$ cat src/rtl/lathe_ctrl_pkg.sv
// Shared state encoding, fault codes and coil decode for the
// spindle star-delta starter.
package lathe_ctrl_pkg;

    typedef enum logic [2:0] {
        S_IDLE  = 3'd0,
        S_STAR  = 3'd1,
        S_DEAD  = 3'd2,
        S_RUN   = 3'd3,
        S_STOP  = 3'd4,
        S_FAULT = 3'd5
    } state_e;

    localparam logic [1:0] FC_NONE      = 2'b00;
    localparam logic [1:0] FC_TIMEOUT   = 2'b01;
    localparam logic [1:0] FC_INTERLOCK = 2'b10;

    typedef struct packed {
        logic main;
        logic star;
        logic delta;
    } coils_t;

    function automatic coils_t coils_of(input state_e s);
        coils_t c;
        c = '0;
        unique case (s)
            S_STAR:  c = '{main: 1'b1, star: 1'b1, delta: 1'b0};
            S_DEAD:  c = '{main: 1'b1, star: 1'b0, delta: 1'b0};
            S_RUN:   c = '{main: 1'b1, star: 1'b0, delta: 1'b1};
            default: c = '0;
        endcase
        return c;
    endfunction

endpackage

$ cat src/rtl/ton_timer.sv
// Clear/enable up-counter; done flags the preset-1 count and
// the count holds there until cleared.
module ton_timer #(
    parameter int W = 8
) (
    input  logic         clk_i,
    input  logic         rst_i,
    input  logic         ena_i,
    input  logic         clr_i,
    input  logic         inc_i,
    input  logic [W-1:0] preset_i,
    output logic         done_o
);

    logic [W-1:0] cnt_q, cnt_d;

    assign done_o = (cnt_q == preset_i - W'(1));

    always_comb begin
        cnt_d = cnt_q;
        if (clr_i) begin
            cnt_d = '0;
        end else if (inc_i && !done_o) begin
            cnt_d = cnt_q + W'(1);
        end
    end

    always_ff @(posedge clk_i or posedge rst_i) begin
        if (rst_i) begin
            cnt_q <= '0;
        end else if (ena_i) begin
            cnt_q <= cnt_d;
        end
    end

endmodule

$ cat src/rtl/star_delta_starter.sv
// Star-delta contactor sequencer for the lathe spindle motor.
// Define CONTACTOR_FB_EN to supervise aux feedback and latch faults.
module star_delta_starter
    import lathe_ctrl_pkg::*;
#(
    parameter int STAR_TIME  = 150_000_000,
    parameter int DEAD_TIME  = 1_000_000,
    parameter int FB_TIMEOUT = 5_000_000
) (
    input  logic       clk,
    input  logic       reset,
    input  logic       ena,
    input  logic       cmd_run,
    input  logic       fault_clr,
    input  logic       fb_main,
    input  logic       fb_star,
    input  logic       fb_delta,
    output logic       k_main,
    output logic       k_star,
    output logic       k_delta,
    output logic       run_ack,
    output logic       fault,
    output logic [1:0] fault_code,
    output logic [2:0] state_o
);

    localparam int T_SD  = (STAR_TIME > DEAD_TIME) ? STAR_TIME : DEAD_TIME;
    localparam int T_MAX = (T_SD > FB_TIMEOUT) ? T_SD : FB_TIMEOUT;
    localparam int CNT_W = $clog2(T_MAX) + 1;

    state_e           state_q, state_d;
    logic             cmd_q;
    logic [1:0]       code_q, code_d;
    coils_t           coil_q, coil_d;
    logic [CNT_W-1:0] preset;
    logic             tmr_clr, tmr_done;
    logic             interlock, fb_timeout;

    assign coil_q = coils_of(state_q);
    assign coil_d = coils_of(state_d);

    always_comb begin
        preset = CNT_W'(STAR_TIME);
        if (state_q == S_DEAD || state_q == S_STOP) begin
            preset = CNT_W'(DEAD_TIME);
        end
    end

    assign tmr_clr = (state_d != state_q);

    ton_timer #(.W(CNT_W)) u_state_tmr (
        .clk_i    (clk),
        .rst_i    (reset),
        .ena_i    (ena),
        .clr_i    (tmr_clr),
        .inc_i    (1'b1),
        .preset_i (preset),
        .done_o   (tmr_done)
    );

`ifdef CONTACTOR_FB_EN
    logic mism, mis_clr, mis_done, in_fault;

    assign in_fault  = (state_q == S_FAULT);
    assign mism      = (fb_main  != coil_q.main)
                     | (fb_star  != coil_q.star)
                     | (fb_delta != coil_q.delta);
    assign mis_clr   = !mism || (coil_d != coil_q) || in_fault;
    assign interlock = fb_star && fb_delta;
    assign fb_timeout = mism && mis_done;

    ton_timer #(.W(CNT_W)) u_mis_tmr (
        .clk_i    (clk),
        .rst_i    (reset),
        .ena_i    (ena),
        .clr_i    (mis_clr),
        .inc_i    (1'b1),
        .preset_i (CNT_W'(FB_TIMEOUT)),
        .done_o   (mis_done)
    );
`else
    logic unused_fb;
    assign unused_fb  = ^{fb_main, fb_star, fb_delta};
    assign interlock  = 1'b0;
    assign fb_timeout = 1'b0;
`endif

    // Supervision outranks sequencing; FAULT itself is never re-checked.
    always_comb begin
        state_d = state_q;
        code_d  = code_q;
        if (state_q != S_FAULT && interlock) begin
            state_d = S_FAULT;
            code_d  = FC_INTERLOCK;
        end else if (state_q != S_FAULT && fb_timeout) begin
            state_d = S_FAULT;
            code_d  = FC_TIMEOUT;
        end else begin
            unique case (state_q)
                S_IDLE: if (cmd_q) state_d = S_STAR;
                S_STAR: begin
                    if (!cmd_q)        state_d = S_STOP;
                    else if (tmr_done) state_d = S_DEAD;
                end
                S_DEAD: begin
                    if (!cmd_q)        state_d = S_STOP;
                    else if (tmr_done) state_d = S_RUN;
                end
                S_RUN:  if (!cmd_q)    state_d = S_STOP;
                S_STOP: if (tmr_done)  state_d = S_IDLE;
                S_FAULT: begin
                    if (fault_clr && !cmd_q) begin
                        state_d = S_IDLE;
                        code_d  = FC_NONE;
                    end
                end
                default: state_d = S_IDLE;
            endcase
        end
    end

    always_ff @(posedge clk or posedge reset) begin
        if (reset) begin
            state_q <= S_IDLE;
            cmd_q   <= 1'b0;
            code_q  <= FC_NONE;
        end else if (ena) begin
            state_q <= state_d;
            cmd_q   <= cmd_run;
            code_q  <= code_d;
        end
    end

    assign k_main     = coil_q.main;
    assign k_star     = coil_q.star;
    assign k_delta    = coil_q.delta;
    assign run_ack    = (state_q == S_RUN);
    assign fault      = (state_q == S_FAULT);
    assign fault_code = code_q;
    assign state_o    = state_q;

endmodule

$ cat config.mk
export PLATFORM = asap7
export DESIGN_NAME = star_delta_starter
export DESIGN_NICKNAME = d
export VERILOG_FILES = /design/src/rtl/lathe_ctrl_pkg.sv /design/src/rtl/ton_timer.sv /design/src/rtl/star_delta_starter.sv
export SDC_FILE = /design/constraint.sdc
export NUM_CORES = 1
export LEC_CHECK = 0
export ABC_CLOCK_PERIOD_IN_PS = 2300
export BUFFER_PORTS_ARGS = -buffer_cell BUFx3_ASAP7_75t_R
export CORE_ASPECT_RATIO = 2
export CORE_MARGIN = 2
export CORE_UTILIZATION = 45
export CORNER = TC
export CTS_CLUSTER_DIAMETER = 5
export DETAILED_ROUTE_END_ITERATION = 16
export HOLD_SLACK_MARGIN = 2.0
export PLACE_DENSITY = 0.66
export SKIP_LAST_GASP = 1
export SLEW_MARGIN = 20
export SYNTH_ARGS = -nofsm -noshare
export SYNTH_HDL_FRONTEND = slang
export SYNTH_HIERARCHICAL = 1
export SYNTH_MINIMUM_KEEP_SIZE = 0
export SYNTH_SLANG_ARGS = --single-unit
$ cat constraint.sdc
# times in ps, capacitances in fF
create_clock -name clk -period 2300 [get_ports clk]
set_input_delay 230 -clock clk [delete_from_list [all_inputs] [get_ports clk]]
set_output_delay 230 -clock clk [all_outputs]
set_load 0.5 [all_outputs]
### Word-level counts from Yosys, hierarchy flattened

Cells that the tools add are included.

* bits in registers: 33
* input bits: 8
* output and inout port bits: 10
* logic and storage cells: 31

* add/subtract/negate cells: 2
* eq/ne operators: 8
* mux-type cells: 13
* reduce and logical (&&, ||, !) cells: 5

Operator list (count)
* two-way mux 29 bit: 2
* adder 29 x 1 -> 29 bit (second input constant): 1
* equality test 29 bit: 1
* subtractor 28 x 1 -> 29 bit (second input constant): 1
* two-way mux 28 bit: 1
* two-way mux 3 bit: 8
* case mux 3 bit (6 select lines): 1
* case mux 3 bit (3 select lines): 1
* equality test 3 x 2 -> 1 bit (second input constant): 2
* equality test 3 bit (second input constant): 2
* equality test 3 x 1 -> 1 bit (second input constant): 1
* zero test 3 bit: 1
* != test 3 bit: 1
* != test 2 bit (second input constant): 1
* AND reduction 2 bit: 1
* logical AND 1 bit: 1
* zero test 1 bit: 1
* logical OR 1 bit: 1

### Longest topological paths before layout

Gate-level depths: netlist (run 1).

* word-level depth: 11
* depth in mapped cells: 23
* mapped depth without buffers: 19

### Modules after synthesis

The synthesis (run 1) kept the hierarchy.

By module, submodules not included
* ton_timer: times used 1, cells each 354, area each 43.419 µm², seq. area each 10.993 µm²
* star_delta_starter: times used 1, cells each 48, area each 5.803 µm², seq. area each 1.516 µm²

### Worst setup path before layout (run 1)

Ideal clock, no wire load.

* path type: flip-flop to flip-flop
* start: reg state_q[2], in the netlist state_o[2]
* end: reg u_state_tmr.cnt_q[15]
* setup time: 8.7 ps
* data arrival time: 776.1 ps
* data required time: 2291.3 ps
* path slack: 1515.2 ps
* stages on the path, launching flop included: 21
* path buffers: 3
* clock period less this slack: 784.8 ps
* path through: DFFASRHQNx1 BUFx4f XOR2x2 AND2x2 INVx1 OR3x1 OR3x1 OR3x1 XNOR2x2 AND5x1 AND4x1 NAND2x1 INVx1 BUFx3 OA211x2 AO21x1 AO221x1 INVx1 BUFx2 OA211x2 OR3x1

* word-level cells in the longest chain between the ends: 11
* elaborated cells on any way between the ends: 23
* classes of those cells: 1 x add/sub; 8 x eq/ne; 11 x mux; 3 x reduce/logical

RTL lines
* start, declared: RTL line star_delta_starter.sv:31 `state_e state_q, state_d;`
* start signal, assigned: RTL line star_delta_starter.sv:128 `state_q <= state_d;`
* equality test 3 x 2 -> 1 bit or equality test 3 bit (tied branches): RTL line star_delta_starter.sv:44 `if (state_q == S_DEAD || state_q == S_STOP) begin`
* logical OR 1 bit *: RTL line star_delta_starter.sv:44
* two-way mux 28 bit *: RTL line star_delta_starter.sv:44
* net preset[16]: RTL line star_delta_starter.sv:35 `logic [CNT_W-1:0] preset;`
* subtractor 28 x 1 -> 29 bit *: RTL line ton_timer.sv:17 `assign done_o = (cnt_q == preset_i - W'(1));`
* equality test 29 bit *: RTL line ton_timer.sv:17
* net tmr_done: RTL line star_delta_starter.sv:36 `logic tmr_clr, tmr_done;`
* two-way mux 3 bit, on equally long branches: RTL line star_delta_starter.sv:107, star_delta_starter.sv:103
* two-way mux 3 bit, on equally long branches: RTL line star_delta_starter.sv:106, star_delta_starter.sv:102
* case mux 3 bit (6 select lines) *: RTL line star_delta_starter.sv:99 `unique case (state_q)`
* != test 3 bit *: RTL line star_delta_starter.sv:49 `assign tmr_clr = (state_d != state_q);`
* net tmr_clr: RTL line star_delta_starter.sv:36
* != test 2 bit (no line)
* AND reduction 2 bit (no line)
* end signal, assigned: RTL line ton_timer.sv:32 `cnt_q <= cnt_d;`
* end, declared: RTL line ton_timer.sv:15 `logic [W-1:0] cnt_q, cnt_d;`

The timed path passes the listed nets; every way through them passes the cells marked *.
A chain may end at the register's enable or synchronous reset.

### Final worst setup path (run 1)

Ends and elaborated chain as after synthesis.

==> impl_results.html, run 1 <==
<table>
<tr><th>Metric</th><th>Value</th></tr>
<tr><th colspan="2">Status</th></tr>
<tr><td>Result of the run</td><td>completed</td></tr>
<tr><th colspan="2">Final layout</th></tr>
<tr><td>Number of antenna diodes</td><td>0</td></tr>
<tr><td>Layout Cells excl Fill</td><td>586</td></tr>
<tr><td># nets final</td><td>between 400 and 500</td></tr>
<tr><td>Final design utilization</td><td>52.4%</td></tr>
<tr><td>Area Overhead vs Synth</td><td>13.1%</td></tr>
<tr><td>Proportion of layout cells with a drive suffix above 1</td><td>25.3%</td></tr>
<tr><th colspan="2">Floorplan</th></tr>
<tr><td>Initial Utilization</td><td>46.3%</td></tr>
<tr><td>Core area</td><td>106 sq um</td></tr>
<tr><td>Total die area</td><td>214 sq um</td></tr>
<tr><td>Number of ports placed on the die boundary</td><td>18</td></tr>
<tr><td>Cell row count</td><td>54</td></tr>
<tr><td>Height of the chip</td><td>18.8 microns</td></tr>
<tr><td>Die W</td><td>11.4 microns</td></tr>
<tr><th colspan="2">STA</th></tr>
<tr><td>Maximum frequency from static timing analysis</td><td>just over 1 GHz</td></tr>
<tr><td>Period utilisation layout</td><td>41.9%</td></tr>
<tr><td>Final number of hold-violating endpoints</td><td>0</td></tr>
<tr><td>RSZ-0062 raised after global routing</td><td>false</td></tr>
<tr><td>Shortest clock period the worst path allows after layout</td><td>between 900 and 1000 ps</td></tr>
<tr><td>Worst slew pin tran</td><td>145 ps</td></tr>
<tr><td>Fin Hold WS</td><td>~84 ps</td></tr>
<tr><td>Final setup viols</td><td>0</td></tr>
<tr><td>Worst-case clock skew</td><td>3.78 ps</td></tr>
<tr><td>Max-slew violations</td><td>0</td></tr>
<tr><td>Rel. slew slack</td><td>54.6%</td></tr>
<tr><td>Total Negative Setup Slacks</td><td>0 ps</td></tr>
<tr><th colspan="2">Placement</th></tr>
<tr><td>Post-Place Cells</td><td>around 580</td></tr>
<tr><td>Gpl congestion</td><td>0.550</td></tr>
<tr><td>Number of buffer cells added on primary ports</td><td>12</td></tr>
<tr><td>Hpwl dp</td><td>692 microns</td></tr>
<tr><th colspan="2">Drt</th></tr>
<tr><td>DR WL M3</td><td>485 microns</td></tr>
<tr><td>M2 Wirelength</td><td>roughly 340 microns</td></tr>
<tr><td>Final WL</td><td>904 microns</td></tr>
<tr><td>Number of vias per cell after detailed routing</td><td>6.05</td></tr>
<tr><td>Wire per inst</td><td>1.54 microns</td></tr>
<tr><td>Number of optimization iterations in the first detailed-route pass</td><td>4</td></tr>
<tr><td>Routed Antenna Nets</td><td>0</td></tr>
<tr><td>Detailed router's first-iteration violation count</td><td>116</td></tr>
<tr><td>Number of remaining DRC errors</td><td>0</td></tr>
<tr><td>M4 Wirelength</td><td>61 microns</td></tr>
<tr><td>Total vias in the final route</td><td>between 3k and 4k</td></tr>
<tr><th colspan="2">Critical path</th></tr>
<tr><td>Worst setup EP type</td><td>flop</td></tr>
<tr><td>Arr. time, crit path</td><td>approximately 1000 ps</td></tr>
<tr><td>Terminus of the critical flop-to-flop path</td><td>u_state_tmr/cnt_q[15]</td></tr>
<tr><td>Setup Crit Path Kind</td><td>reg2reg</td></tr>
<tr><td>Maximum net fanout on the critical path</td><td>36</td></tr>
<tr><td>Worst reg-to-reg setup slack</td><td>between 1000 and 1500 ps</td></tr>
<tr><td>Reg2Reg Depth</td><td>19</td></tr>
<tr><td>Reg2reg start</td><td>state_o[2]</td></tr>
<tr><td>Crit path launch type</td><td>flop</td></tr>
<tr><td>Data required time at the worst endpoint</td><td>between 2000 and 2500 ps</td></tr>
<tr><th colspan="2">Run</th></tr>
<tr><td>Max-cap violations</td><td>0</td></tr>
<tr><th colspan="2">Clocking</th></tr>
<tr><td>Clock Pin Slew Worst Setup and Hold Paths</td><td>21 ps</td></tr>
<tr><td>Setup Buffers After CTS</td><td>0</td></tr>
<tr><td>Post-cts gate resize count</td><td>0</td></tr>
<tr><td>TritonCTS clock tree</td><td>built</td></tr>
<tr><td>Longest Clk Path Bufs</td><td>2</td></tr>
<tr><td>Post-cts hold buffer count</td><td>0</td></tr>
<tr><td>Number of clock buffers inserted by TritonCTS</td><td>5</td></tr>
<tr><td>Clock Tree Root</td><td>BUFx4_ASAP7_75t_R</td></tr>
<tr><td>Worst-Skew Late Latency</td><td>between 50 and 60 ps</td></tr>
<tr><td>H-tree levels</td><td>2</td></tr>
<tr><td>CTS sink count</td><td>33</td></tr>
<tr><th colspan="2">Hold path</th></tr>
<tr><td>Hold-critical path depth</td><td>1</td></tr>
<tr><td>Origin of the worst min-delay path</td><td>state_o[1]</td></tr>
<tr><td>Worst hold-check path type</td><td>reg2reg</td></tr>
<tr><td>Destination of the worst hold path</td><td>state_o[1]</td></tr>
<tr><th colspan="2">Global route</th></tr>
<tr><td>Maximum number of pins on one net before global-route repair</td><td>37</td></tr>
<tr><td>GRT Util Overall</td><td>5.27%</td></tr>
<tr><td>Vias in the first global route</td><td>3252</td></tr>
<tr><td>Total gr overflow</td><td>0</td></tr>
<tr><td>Wire length of the first global-routing pass</td><td>approximately 1500 microns</td></tr>
<tr><th colspan="2">Yosys</th></tr>
<tr><td>Post-synth ARST share</td><td>100%</td></tr>
<tr><td>Portion of the post-synthesis area used by sequential elements</td><td>25.4%</td></tr>
<tr><td>Proportion of netlist area held by the largest area contributor</td><td>25.4%</td></tr>
<tr><td>Synth warnings</td><td>33</td></tr>
<tr><td>Per-instance average area after synthesis</td><td>0.122 sq um</td></tr>
<tr><td>Synthesis-stage register bit count</td><td>33</td></tr>
<tr><td>Dominant register cell in the synthesized netlist</td><td>DFFASRHQNx1_ASAP7_75t_R</td></tr>
<tr><td>Number of distinct library cells after synthesis</td><td>37</td></tr>
<tr><td>Synth area leader</td><td>DFFASRHQNx1_ASAP7_75t_R</td></tr>
<tr><td>Post-synthesis cell area</td><td>49.2 sq um</td></tr>
<tr><td>Top post-synthesis cells by area</td><td>DFFASRHQNx1_ASAP7_75t_R, XNOR2x2_ASAP7_75t_R, OR3x1_ASAP7_75t_R</td></tr>
<tr><td>Number of cells produced by synthesis</td><td>402</td></tr>
<tr><th colspan="2">Power</th></tr>
<tr><td>Maximum VDD drop</td><td>roughly 330 uV</td></tr>
<tr><td>Cell Pwr Density</td><td>1240 mW/mm^2</td></tr>
<tr><td>Leakage power</td><td>38.4 nW</td></tr>
</table>
[metal layers]
| layer | track usage (%) | vias to the layer above | part of all wire, % |
|---|---|---|---|
| M6 | 0 | 0 | 0 |
| M1 | - | 1488 | - |
| M7 | 0 | - | 0 |
| M5 | 1.43 | 0 | 1.8 |
| M4 | 1.56 | 14 | 6.7 |
| M3 | 11.4 | 121 | 54 |
| M2 | 11.0 | 1925 | 38 |
[cells by family (layout without fill, tap and decap cells)]
logic type,Yosys count,count (layout),share of synthesized area (%)
AO/OA/AOI/OAI,71,71,16.0
XOR/XNOR,45,45,14.7
adder cells (fa/ha/maj),1,1,0.267
buffers and inverters,76,75,9.30
flip-flops,33,33,25.4
other,3,80,0.267
AND/OR/NAND/NOR,173,173,34.1
[sequential cells by signal, indices dropped and copies added (netlist names)]
| register | cells |
|---|---|
| u_state_tmr/cnt_q | 29 |
| state_o | 3 |
| cmd_q | 1 |
[cells in the final DEF (no fill, tap or decap), drive strengths merged, types with 7 or more instances in the layout]
cell type,count
INV,54
OR3,46
TIELO,44
TIEHI,36
DFFASRHQN,33
XNOR2,29
NOR2,28
AO21,22
BUF,21
XOR2,16
OR2,16
AND5,16
OR4,15
AND3,13
OA211,12
OA21,11
AO32,10
NAND2,9
AND2,9
AND4,7
[stage by stage]
stage	worst slack (ps)	instance area (sq um)	total power, mW
after floorplan	1515	52.6	0.0554
final	1336	55.7	0.0690
after detailed placement	1339	54.8	0.0577
after global placement	1341	54.8	0.0576
after global routing	1297	55.7	0.0723
after CTS	1336	55.7	0.0694
[cell usage after synthesis, drive strengths merged, types with 11 or more instances]
cell type / instances
AO21: 22
INV: 53
NOR2: 28
OR2: 16
AND5: 16
OR4: 15
OA21: 11
XOR2: 16
OR3: 46
XNOR2: 29
BUF: 23
AND3: 13
OA211: 12
DFFASRHQN: 33
[where the power goes]
part / total (mW) / switching (mW) / internal, mW
clock: 0.0118 / 0.00580 / 0.00597
sequential: 0.0209 / 0.00565 / 0.0152
combinational: 0.0364 / 0.0169 / 0.0194
total: 0.0690 / 0.0283 / 0.0406
[critical path, stage by stage, from the launching register on]
cell and delay [ps]:
DFFASRHQNx1_ASAP7_75t_R 94, XOR2x2_ASAP7_75t_R 49, AND2x2_ASAP7_75t_R 60, INVx1_ASAP7_75t_R 19, BUFx3_ASAP7_75t_R 48, OR3x1_ASAP7_75t_R 48, OR3x1_ASAP7_75t_R 51, OR3x1_ASAP7_75t_R 37
XNOR2x2_ASAP7_75t_R 29, AND5x1_ASAP7_75t_R 41, AND4x1_ASAP7_75t_R 43, NAND2x1_ASAP7_75t_R 37, INVx1_ASAP7_75t_R 75, OA211x2_ASAP7_75t_R 48, AO21x1_ASAP7_75t_R 16, AO221x1_ASAP7_75t_R 76
INVx1_ASAP7_75t_R 65, AND2x2_ASAP7_75t_R 45, AND5x1_ASAP7_75t_R 26, OR3x1_ASAP7_75t_R 30
[worst max path at each step]
stage               slack, ps                     to       start  cells after the start
floorplan                1515  u_state_tmr/cnt_q[15]  state_o[2]                     20
CTS                      1336  u_state_tmr/cnt_q[21]  state_o[2]                     19
global route             1297  u_state_tmr/cnt_q[23]  state_o[2]                     19
detailed placement       1339  u_state_tmr/cnt_q[21]  state_o[2]                     19
finish                   1336  u_state_tmr/cnt_q[15]  state_o[2]                     19
global placement         1341  u_state_tmr/cnt_q[21]  state_o[2]                     19
[area by class of cell]
type | count | area, sq um
Fill cell | 652 | 50.6
Multi-Input combinational cell | 290 | 32.0
Sequential cell | 33 | 12.5
Tie cell | 80 | 3.50
Tap cell | 108 | 3.15
Inverter | 53 | 2.45
Timing Repair Buffer | 14 | 1.22
Clock buffer | 7 | 0.758
Clock inverter | 1 | 0.0729
(Power assumes the default switching activity.)
==> run 2: changes to the inputs <==
Settings changed: ABC_AREA set to 1, ABC_CLOCK_PERIOD_IN_PS 2300 to 880, PLACE_DENSITY 0.66 to 0.67.
Clock period 2300 ps to 880 ps, I/O delays scaled along.
==> run 2 against run 1 <==
Clock power grew to 2.5 times the previous value. Via count grew 42%. Fmax increased by 18%. Sequential cell count did not move. Non-clock buffer count rose by 13. Largest cell class unchanged. Sequential share of layout area down 6.9 points. Area after synthesis is 49% higher. Die area up 34%. Combinational power rose to 4.8 times the previous value. Power increased to 3.5 times the previous value.
==> impl_results.html, run 2 <==
<table>
<tr><th>Metric</th><th>Value</th></tr>
<tr><th colspan="2">Floorplan</th></tr>
<tr><td>Number of ports placed on the die boundary</td><td>18 (unchanged)</td></tr>
<tr><td>Total die area</td><td>287 sq um (+34%)</td></tr>
<tr><td>Core area</td><td>160 sq um (+50%)</td></tr>
<tr><td>Die W</td><td>13.0 microns (+14%)</td></tr>
<tr><td>Initial Utilization</td><td>45.9% (-0.36 points)</td></tr>
<tr><td>Height of the chip</td><td>22.1 microns (+17%)</td></tr>
<tr><td>Cell row count</td><td>66 (+22%)</td></tr>
<tr><th colspan="2">Yosys</th></tr>
<tr><td>Most instantiated library cell after synthesis</td><td>NAND2x1_ASAP7_75t_R</td></tr>
<tr><td>Post-synthesis cell area</td><td>73.4 sq um (+49%)</td></tr>
<tr><td>Dominant register cell in the synthesized netlist</td><td>DFFASRHQNx1_ASAP7_75t_R</td></tr>
<tr><td>Top post-synthesis cells by area</td><td>NAND2x1_ASAP7_75t_R, DFFASRHQNx1_ASAP7_75t_R, OAI21x1_ASAP7_75t_R</td></tr>
<tr><td>Post-synth ARST share</td><td>100% (unchanged)</td></tr>
<tr><td>Number of cells produced by synthesis</td><td>642 (+60%)</td></tr>
<tr><td>Proportion of netlist area held by the largest area contributor</td><td>17.2% (-8.3 points)</td></tr>
<tr><td>Leading post-synthesis cells by instance count</td><td>NAND2x1_ASAP7_75t_R, INVx1_ASAP7_75t_R, NOR2x1_ASAP7_75t_R, OAI21x1_ASAP7_75t_R, AOI21x1_ASAP7_75t_R</td></tr>
<tr><td>Per-instance average area after synthesis</td><td>0.114 sq um (-6.6%)</td></tr>
<tr><td>Synth area leader</td><td>NAND2x1_ASAP7_75t_R</td></tr>
<tr><td>Number of distinct library cells after synthesis</td><td>36 (-2.7%)</td></tr>
<tr><td>Portion of the post-synthesis area used by sequential elements</td><td>17.0% (-8.4 points)</td></tr>
<tr><td>Synthesis-stage register bit count</td><td>33 (unchanged)</td></tr>
<tr><td>Synth warnings</td><td>33 (unchanged)</td></tr>
<tr><th colspan="2">STA</th></tr>
<tr><td>RSZ-0062 raised after global routing</td><td>false</td></tr>
<tr><td>Max-slew violations</td><td>0 (unchanged)</td></tr>
<tr><td>Period utilisation layout</td><td>93.2% (+51 points)</td></tr>
<tr><td>Rel. slew slack</td><td>34.4% (-20 points)</td></tr>
<tr><td>Worst-case clock skew</td><td>3.61 ps (-0.176 ps)</td></tr>
<tr><td>Shortest clock period the worst path allows after layout</td><td>820 ps (-145 ps)</td></tr>
<tr><td>Final number of hold-violating endpoints</td><td>0 (unchanged)</td></tr>
<tr><td>Total Negative Setup Slacks</td><td>0 ps (unchanged)</td></tr>
<tr><td>Final setup viols</td><td>0 (unchanged)</td></tr>
<tr><td>Worst slew pin tran</td><td>210 ps (+64.6 ps)</td></tr>
<tr><td>Maximum frequency from static timing analysis</td><td>1.22 GHz (+18%)</td></tr>
<tr><th colspan="2">Hold path</th></tr>
<tr><td>Worst hold-check path type</td><td>in2async</td></tr>
<tr><th colspan="2">Clocking</th></tr>
<tr><td>Post-cts hold buffer count</td><td>0 (unchanged)</td></tr>
<tr><td>Clock Tree Root</td><td>BUFx4_ASAP7_75t_R</td></tr>
<tr><td>Worst-Skew Late Latency</td><td>56 ps (about the same)</td></tr>
<tr><td>Clock Pin Slew Worst Setup and Hold Paths</td><td>20 ps (about the same)</td></tr>
<tr><td>H-tree levels</td><td>2 (unchanged)</td></tr>
<tr><td>Number of clock buffers inserted by TritonCTS</td><td>5 (unchanged)</td></tr>
<tr><td>CTS sink count</td><td>33 (unchanged)</td></tr>
<tr><td>TritonCTS clock tree</td><td>built</td></tr>
<tr><td>Longest Clk Path Bufs</td><td>2 (unchanged)</td></tr>
<tr><th colspan="2">Critical path</th></tr>
<tr><td>Crit path launch type</td><td>flop</td></tr>
<tr><td>Delay of the slowest cell on the worst path</td><td>58 ps (-37 ps)</td></tr>
<tr><td>Arr. time, crit path</td><td>857 ps (-160 ps)</td></tr>
<tr><td>Maximum net fanout on the critical path</td><td>21 (-42%)</td></tr>
<tr><td>Setup Crit Path Kind</td><td>reg2reg</td></tr>
<tr><td>Master of the slowest instance on the critical path</td><td>DFFASRHQNx1_ASAP7_75t_R</td></tr>
<tr><td>Data required time at the worst endpoint</td><td>917 ps (-1435 ps)</td></tr>
<tr><td>Cell seen most often among critical-path stages</td><td>NAND2x1_ASAP7_75t_R</td></tr>
<tr><td>Worst setup EP type</td><td>flop</td></tr>
<tr><th colspan="2">Final layout</th></tr>
<tr><td># nets final</td><td>725 (+49%)</td></tr>
<tr><td>Proportion of layout cells with a drive suffix above 1</td><td>15.9% (-9.4 points)</td></tr>
<tr><td>Number of antenna diodes</td><td>0 (unchanged)</td></tr>
<tr><td>Area Overhead vs Synth</td><td>9.61%</td></tr>
<tr><td>Flip-flop count of the largest register, all copies and words added</td><td>29 (unchanged)</td></tr>
<tr><td>Final std cell area, no fill</td><td>80.5 sq um (+45%)</td></tr>
<tr><td>Number of filler cells placed in the layout</td><td>889 (+36%)</td></tr>
<tr><td>Commonest non-fill, non-tap cells in the layout</td><td>NAND2x1_ASAP7_75t_R, INVx1_ASAP7_75t_R, NOR2x1_ASAP7_75t_R, OAI21x1_ASAP7_75t_R, AOI21x1_ASAP7_75t_R</td></tr>
<tr><td>Final design utilization</td><td>50.4% (-2.0 points)</td></tr>
<tr><td>Most common cell after layout, fill and taps aside</td><td>NAND2x1_ASAP7_75t_R</td></tr>
<tr><td>Register with the most flip-flops</td><td>u_state_tmr/cnt_q</td></tr>
<tr><th colspan="2">Drt</th></tr>
<tr><td>Routed Antenna Nets</td><td>0 (unchanged)</td></tr>
<tr><td>Number of optimization iterations in the first detailed-route pass</td><td>4 (unchanged)</td></tr>
<tr><td>Detailed router's first-iteration violation count</td><td>100 (-14%)</td></tr>
<tr><td>Wire per inst</td><td>1.60 microns (+3.8%)</td></tr>
<tr><td>Number of vias per cell after detailed routing</td><td>5.93 (-2.1%)</td></tr>
<tr><td>Number of remaining DRC errors</td><td>0 (unchanged)</td></tr>
<tr><td>Total vias in the final route</td><td>5032 (+42%)</td></tr>
<tr><td>Final WL</td><td>1360 microns (+50%)</td></tr>
<tr><th colspan="2">Power</th></tr>
<tr><td>Cell Pwr Density</td><td>2970 mW/mm^2 (+140%)</td></tr>
<tr><td>Maximum VDD drop</td><td>877 uV (+160%)</td></tr>
<tr><td>Cell-internal power</td><td>0.107 mW (+160%)</td></tr>
<tr><td>Sequential Power Share</td><td>14.0% (-16 points)</td></tr>
<tr><td>Power spent charging and discharging nets</td><td>0.131 mW (+360%)</td></tr>
<tr><td>Combinational power share</td><td>73.4% (+21 points)</td></tr>
<tr><td>Switching Fraction</td><td>55.1% (+14 points)</td></tr>
<tr><td>Leakage power</td><td>55.9 nW (+46%)</td></tr>
<tr><td>Clock network power share</td><td>12.6% (-4.5 points)</td></tr>
<tr><th colspan="2">Global route</th></tr>
<tr><td>Total gr overflow</td><td>0 (unchanged)</td></tr>
<tr><td>Wire length of the first global-routing pass</td><td>2300 microns (+56%)</td></tr>
<tr><td>Maximum number of pins on one net before global-route repair</td><td>31 (-16%)</td></tr>
<tr><td>Vias in the first global route</td><td>5098 (+57%)</td></tr>
<tr><td>GRT Util Overall</td><td>6.04% (+0.78 points)</td></tr>
<tr><th colspan="2">Status</th></tr>
<tr><td>Result of the run</td><td>completed</td></tr>
<tr><th colspan="2">Placement</th></tr>
<tr><td>Instance area after placement</td><td>79.4 sq um (+45%)</td></tr>
<tr><td>Number of buffer cells added on primary ports</td><td>12 (unchanged)</td></tr>
<tr><td>Hpwl dp</td><td>1140 microns (+65%)</td></tr>
<tr><td>Gpl congestion</td><td>0.609 (+11%)</td></tr>
<tr><th colspan="2">Run</th></tr>
<tr><td>Max-cap violations</td><td>0 (unchanged)</td></tr>
</table>
-- run 2: changes by cell type in the layout (fill, tap and decap cells not counted), sizes merged, moves of 13 or more --
cell / before / now
NAND2: 9 / 152
OAI21: 6 / 67
NOR2: 28 / 86
OR3: 46 / 1
AOI21: 2 / 40
INV: 54 / 91
NAND3: 2 / 26
OR2: 16 / 0
AND5: 16 / 2
BUF: 21 / 34
-- run 2: power groups by stage --
stage	logic [mW]	registers, mW	clock network, mW
6_report	0.175	0.0335	0.0300
5_1_grt	0.184	0.0337	0.0321
3_5_place_dp	0.173	0.0343	0
2_1_floorplan	0.161	0.0333	0
3_3_place_gp	0.171	0.0342	0
4_1_cts	0.174	0.0335	0.0307
-- run 2: per-stage QoR --
step           hold WS [ps]  setup slack [ps]  total power [mW]  instances
2_1_floorplan          75.0              21.3             0.194        712
3_3_place_gp           82.0              39.4             0.205        839
3_5_place_dp           83.2              23.3             0.208        839
4_1_cts                29.4              26.3             0.238        846
5_1_grt                29.1              20.6             0.250        849
6_report               31.2              60.3             0.239        849
-- run 2: final cells by class --
cell class	instances	area [sq um]	area share, %
Clock buffer	7	0.758	0.942
Inverter	91	4.23	5.26
Tap cell	132	3.85	4.78
Timing Repair Buffer	27	2.42	3.01
Tie cell	73	3.19	3.97
Sequential cell	33	12.5	15.5
Multi-Input combinational cell	486	53.5	66.5
-- run 2: kinds of logic (layout without fill, tap and decap cells) --
group	after synthesis	in the layout	share of synthesized area (%)
simple gates	320	320	44.6
compound gates	127	127	19.7
buf+inv	120	125	9.89
xor+xnor	39	39	8.56
flops	33	33	17.0
other cells	3	73	0.179
-- run 2: repair_timing --
| action | 4_1_cts | 5_1_grt |
|---|---|---|
| setup buffers | 0 | 3 |
| resized for setup | 0 | 0 |
| setup endpoints to repair | 0 | 20 |
-- run 2: metal layers --
| layer | global-route usage, % | share of wire, % | routed length, microns |
|---|---|---|---|
| M5 | 1.80 | 2.5 | 34 |
| M4 | 1.13 | 4.9 | 67 |
| M3 | 15.5 | 63 | 855 |
| M2 | 10.1 | 30 | 402 |
| M6 | 0 | 0 | 0 |
| M7 | 0 | 0 | 0 |
-- run 2: final timing paths --
kind	from	depth (start not counted)	slack (ps)	endpoint
worst max-delay path	state_o[1]	28	60	u_state_tmr/cnt_q[18]
worst min-delay path	reset	2	31	cmd_q
max in group asynchronous	reset	3	784	u_state_tmr/cnt_q[12]
worst max register to register	state_o[1]	28	60	u_state_tmr/cnt_q[18]
worst min register to register	u_state_tmr/cnt_q[27]	3	83	u_state_tmr/cnt_q[27]
min in group clk	cmd_run	2	49	cmd_q
-- run 2: worst max-delay path, delay by kind of cell (launching register included) --
kind                   cells  cell delay (ps)
AOI/OAI and AO/OA          6              131
DFF                        1               58
buffers and inverters      7              223
and+or+nand+nor           15              378
==> run 3: changes to the inputs <==
Settings changed: ABC_AREA 1 to unset, PLACE_DENSITY 0.67 to 0.68, SETUP_SLACK_MARGIN set to 20.0.
==> run 3 against run 2 <==
Cell count decreased by 31%. Fmax is 1.8% lower. Via count decreased by 27%. Hold slack better by 0.16 ps. Setup slack lost 15 ps. Sequential cell count unchanged. Combinational power decreased by 43%. Count of clock-buffer cells in the layout unchanged. Critical path depth fell by 10. Sequential power grew 55%. Die area down 26%. Largest power group unchanged. Highest routed layer unchanged.
==> impl_results.html, run 3 (synthesized netlist as in run 1, its figures left out) <==
<table>
<tr><th>Metric</th><th>Value</th></tr>
<tr><th colspan="2">Status</th></tr>
<tr><td>Result of the run</td><td>completed</td></tr>
<tr><th colspan="2">Critical path</th></tr>
<tr><td>Setup Crit Path Kind</td><td>reg2reg</td></tr>
<tr><td>Maximum net fanout on the critical path</td><td>15 (-29%)</td></tr>
<tr><td>Reg2reg start</td><td>state_o[1]</td></tr>
<tr><td>Delay of the slowest cell on the worst path</td><td>92 ps (+34 ps)</td></tr>
<tr><td>Crit-path leading delay family</td><td>simple AND/OR/NAND/NOR gates</td></tr>
<tr><td>Worst reg-to-reg setup slack</td><td>45 ps (-15 ps)</td></tr>
<tr><td>Cell seen most often among critical-path stages</td><td>OR3x1_ASAP7_75t_R</td></tr>
<tr><td>Data required time at the worst endpoint</td><td>929 ps (+12 ps)</td></tr>
<tr><td>Crit path launch type</td><td>flop</td></tr>
<tr><td>Master of the slowest instance on the critical path</td><td>DFFASRHQNx1_ASAP7_75t_R</td></tr>
<tr><td>Reg2Reg Depth</td><td>18 (-36%)</td></tr>
<tr><td>Arr. time, crit path</td><td>884 ps (+27 ps)</td></tr>
<tr><td>Terminus of the critical flop-to-flop path</td><td>u_state_tmr/cnt_q[23]</td></tr>
<tr><td>Source of the critical timing path</td><td>state_o[1]</td></tr>
<tr><td>Number of buffer and inverter stages on the critical path</td><td>3 (-4)</td></tr>
<tr><td>Worst setup EP type</td><td>flop</td></tr>
<tr><td>Cells traversed along the worst timing path</td><td>XOR2x2 -&gt; AND2x2 -&gt; INVx1 -&gt; OR3x1 -&gt; OR3x1 -&gt; OR3x1 -&gt; XNOR2x2 -&gt; AND5x1 -&gt; AND4x1 -&gt; NAND2x1 -&gt; INVx2 -&gt; OA211x2 -&gt; AO21x1 -&gt; AO221x1 -&gt; INVx2 -&gt; AND2x2 -&gt; AND5x1 -&gt; OR3x1</td></tr>
<tr><th colspan="2">Power</th></tr>
<tr><td>Cell Pwr Density</td><td>3240 mW/mm^2 (+9.1%)</td></tr>
<tr><td>Cell-internal power</td><td>0.107 mW (+0.20%)</td></tr>
<tr><td>Power spent charging and discharging nets</td><td>0.0744 mW (-43%)</td></tr>
<tr><td>Sequential Power Share</td><td>28.6% (+15 points)</td></tr>
<tr><td>Leakage power</td><td>39.1 nW (-30%)</td></tr>
<tr><td>Maximum VDD drop</td><td>983 uV (+12%)</td></tr>
<tr><td>Combinational power share</td><td>55.3% (-18 points)</td></tr>
<tr><td>Clock network power share</td><td>16.1% (+3.5 points)</td></tr>
<tr><td>Switching Fraction</td><td>40.9% (-14 points)</td></tr>
<tr><th colspan="2">Final layout</th></tr>
<tr><td>Number of filler cells placed in the layout</td><td>622 (-30%)</td></tr>
<tr><td>Most common cell after layout, fill and taps aside</td><td>INVx1_ASAP7_75t_R</td></tr>
<tr><td>Layout Cells excl Fill</td><td>589 (-31%)</td></tr>
<tr><td>Final design utilization</td><td>52.8% (+2.5 points)</td></tr>
<tr><td>Commonest non-fill, non-tap cells in the layout</td><td>INVx1_ASAP7_75t_R, OR3x1_ASAP7_75t_R, TIELOx1_ASAP7_75t_R, TIEHIx1_ASAP7_75t_R, DFFASRHQNx1_ASAP7_75t_R</td></tr>
<tr><td>Proportion of layout cells with a drive suffix above 1</td><td>26.4% (+11 points)</td></tr>
<tr><td>Area Overhead vs Synth</td><td>14.1%</td></tr>
<tr><td>Register with the most flip-flops</td><td>u_state_tmr/cnt_q</td></tr>
<tr><td>Number of antenna diodes</td><td>0 (unchanged)</td></tr>
<tr><td># nets final</td><td>489 (-33%)</td></tr>
<tr><td>Flip-flop count of the largest register, all copies and words added</td><td>29 (unchanged)</td></tr>
<tr><th colspan="2">Floorplan</th></tr>
<tr><td>Die W</td><td>11.4 microns (-13%)</td></tr>
<tr><td>Height of the chip</td><td>18.8 microns (-15%)</td></tr>
<tr><td>Core area</td><td>106 sq um (-33%)</td></tr>
<tr><td>Cell row count</td><td>54 (-18%)</td></tr>
<tr><td>Total die area</td><td>214 sq um (-26%)</td></tr>
<tr><td>Number of ports placed on the die boundary</td><td>18 (unchanged)</td></tr>
<tr><td>Initial Utilization</td><td>46.3% (+0.36 points)</td></tr>
<tr><th colspan="2">Clocking</th></tr>
<tr><td>CTS sink count</td><td>33 (unchanged)</td></tr>
<tr><td>Clock Tree Root</td><td>BUFx4_ASAP7_75t_R</td></tr>
<tr><td>Clock Pin Slew Worst Setup and Hold Paths</td><td>20 ps (about the same)</td></tr>
<tr><td>TritonCTS clock tree</td><td>built</td></tr>
<tr><td>H-tree levels</td><td>2 (unchanged)</td></tr>
<tr><td>Post-cts hold buffer count</td><td>0 (unchanged)</td></tr>
<tr><td>Setup Buffers After CTS</td><td>0 (unchanged)</td></tr>
<tr><td>Number of clock buffers inserted by TritonCTS</td><td>5 (unchanged)</td></tr>
<tr><td>Longest Clk Path Bufs</td><td>2 (unchanged)</td></tr>
<tr><td>Worst-Skew Late Latency</td><td>55 ps (about the same)</td></tr>
<tr><td>Post-cts gate resize count</td><td>1 (+1)</td></tr>
<tr><th colspan="2">Placement</th></tr>
<tr><td>Post-Place Cells</td><td>582 (-31%)</td></tr>
<tr><td>Gpl congestion</td><td>0.553 (-9.2%)</td></tr>
<tr><td>Number of buffer cells added on primary ports</td><td>12 (unchanged)</td></tr>
<tr><td>Hpwl dp</td><td>718 microns (-37%)</td></tr>
<tr><td>Worst slack, placed</td><td>2.09 ps (-21.2 ps)</td></tr>
<tr><th colspan="2">Drt</th></tr>
<tr><td>Number of optimization iterations in the first detailed-route pass</td><td>3 (-1)</td></tr>
<tr><td>Number of remaining DRC errors</td><td>0 (unchanged)</td></tr>
<tr><td>Total vias in the final route</td><td>3665 (-27%)</td></tr>
<tr><td>Number of vias per cell after detailed routing</td><td>6.22 (+5.0%)</td></tr>
<tr><td>Wire per inst</td><td>1.59 microns (-0.48%)</td></tr>
<tr><td>Routed Antenna Nets</td><td>0 (unchanged)</td></tr>
<tr><td>Detailed router's first-iteration violation count</td><td>150 (+50%)</td></tr>
<tr><td>Final WL</td><td>939 microns (-31%)</td></tr>
<tr><th colspan="2">STA</th></tr>
<tr><td>Final setup viols</td><td>0 (unchanged)</td></tr>
<tr><td>Total Negative Setup Slacks</td><td>0 ps (unchanged)</td></tr>
<tr><td>Fin Hold WS</td><td>31.4 ps (+0.158 ps)</td></tr>
<tr><td>RSZ-0062 raised after global routing</td><td>true</td></tr>
<tr><td>Maximum frequency from static timing analysis</td><td>1.20 GHz (-1.8%)</td></tr>
<tr><td>Worst-case clock skew</td><td>3.17 ps (-0.437 ps)</td></tr>
<tr><td>Shortest clock period the worst path allows after layout</td><td>835 ps (+15.2 ps)</td></tr>
<tr><td>Worst Setup Slack, final</td><td>45.1 ps (-15.2 ps)</td></tr>
<tr><td>Rel. slew slack</td><td>54.8% (+20 points)</td></tr>
<tr><td>Max-slew violations</td><td>0 (unchanged)</td></tr>
<tr><td>Worst slew pin tran</td><td>145 ps (-65.2 ps)</td></tr>
<tr><td>Final number of hold-violating endpoints</td><td>0 (unchanged)</td></tr>
<tr><td>Period utilisation layout</td><td>94.9% (+1.7 points)</td></tr>
<tr><th colspan="2">Global route</th></tr>
<tr><td>Total gr overflow</td><td>0 (unchanged)</td></tr>
<tr><td>Wire length of the first global-routing pass</td><td>1530 microns (-33%)</td></tr>
<tr><td>GRT Util Overall</td><td>5.53% (-0.51 points)</td></tr>
<tr><td>Maximum number of pins on one net before global-route repair</td><td>30 (-3.2%)</td></tr>
<tr><td>Vias in the first global route</td><td>3299 (-35%)</td></tr>
<tr><th colspan="2">Run</th></tr>
<tr><td>Max-cap violations</td><td>0 (unchanged)</td></tr>
<tr><th colspan="2">Hold path</th></tr>
<tr><td>Worst hold-check path type</td><td>in2async</td></tr>
</table>
run 3: routing by layer:
metal | vias up | GRT usage [%] | wire length (microns)
M1 | 1495 | - | -
M2 | 2020 | 11.9 | 357
M3 | 136 | 12.0 | 509
M4 | 14 | 1.35 | 55
M5 | 0 | 1.39 | 16
M6 | 0 | 0 | 0
M7 | - | 0 | 0
run 3: layout make-up:
type                       instances  area, sq um  area share [%]
multi-input combinational        290         32.1            57.1
sequential                        33         12.5            22.3
tie                               80         3.50            6.23
tap                              108         3.15            5.61
inverter                          53         2.48            4.41
timing repair buffer              18         1.69            3.01
clock buffer                       7        0.758            1.35
run 3: through the flow:
stage | total power, mW | cell area (sq um)
floorplan | 0.145 | 52.6
global placement | 0.152 | 55.0
detailed placement | 0.153 | 55.3
CTS | 0.182 | 56.1
global route | 0.190 | 56.1
finish | 0.182 | 56.1
run 3: power by group through the flow:
stage	registers, mW	clock network (mW)	logic (mW)
3_5_place_dp	0.0529	0	0.0999
4_1_cts	0.0520	0.0300	0.100
2_1_floorplan	0.0487	0	0.0959
3_3_place_gp	0.0528	0	0.0989
6_report	0.0520	0.0293	0.100
5_1_grt	0.0528	0.0315	0.105
run 3: worst max-delay path by stage:
stage	end	slack (ps)	depth (start not counted)
3_3_place_gp	u_state_tmr/cnt_q[15]	7	18
5_1_grt	u_state_tmr/cnt_q[23]	19	18
4_1_cts	u_state_tmr/cnt_q[23]	31	18
2_1_floorplan	u_state_tmr/cnt_q[21]	95	20
3_5_place_dp	u_state_tmr/cnt_q[21]	2	18
6_report	u_state_tmr/cnt_q[23]	45	18
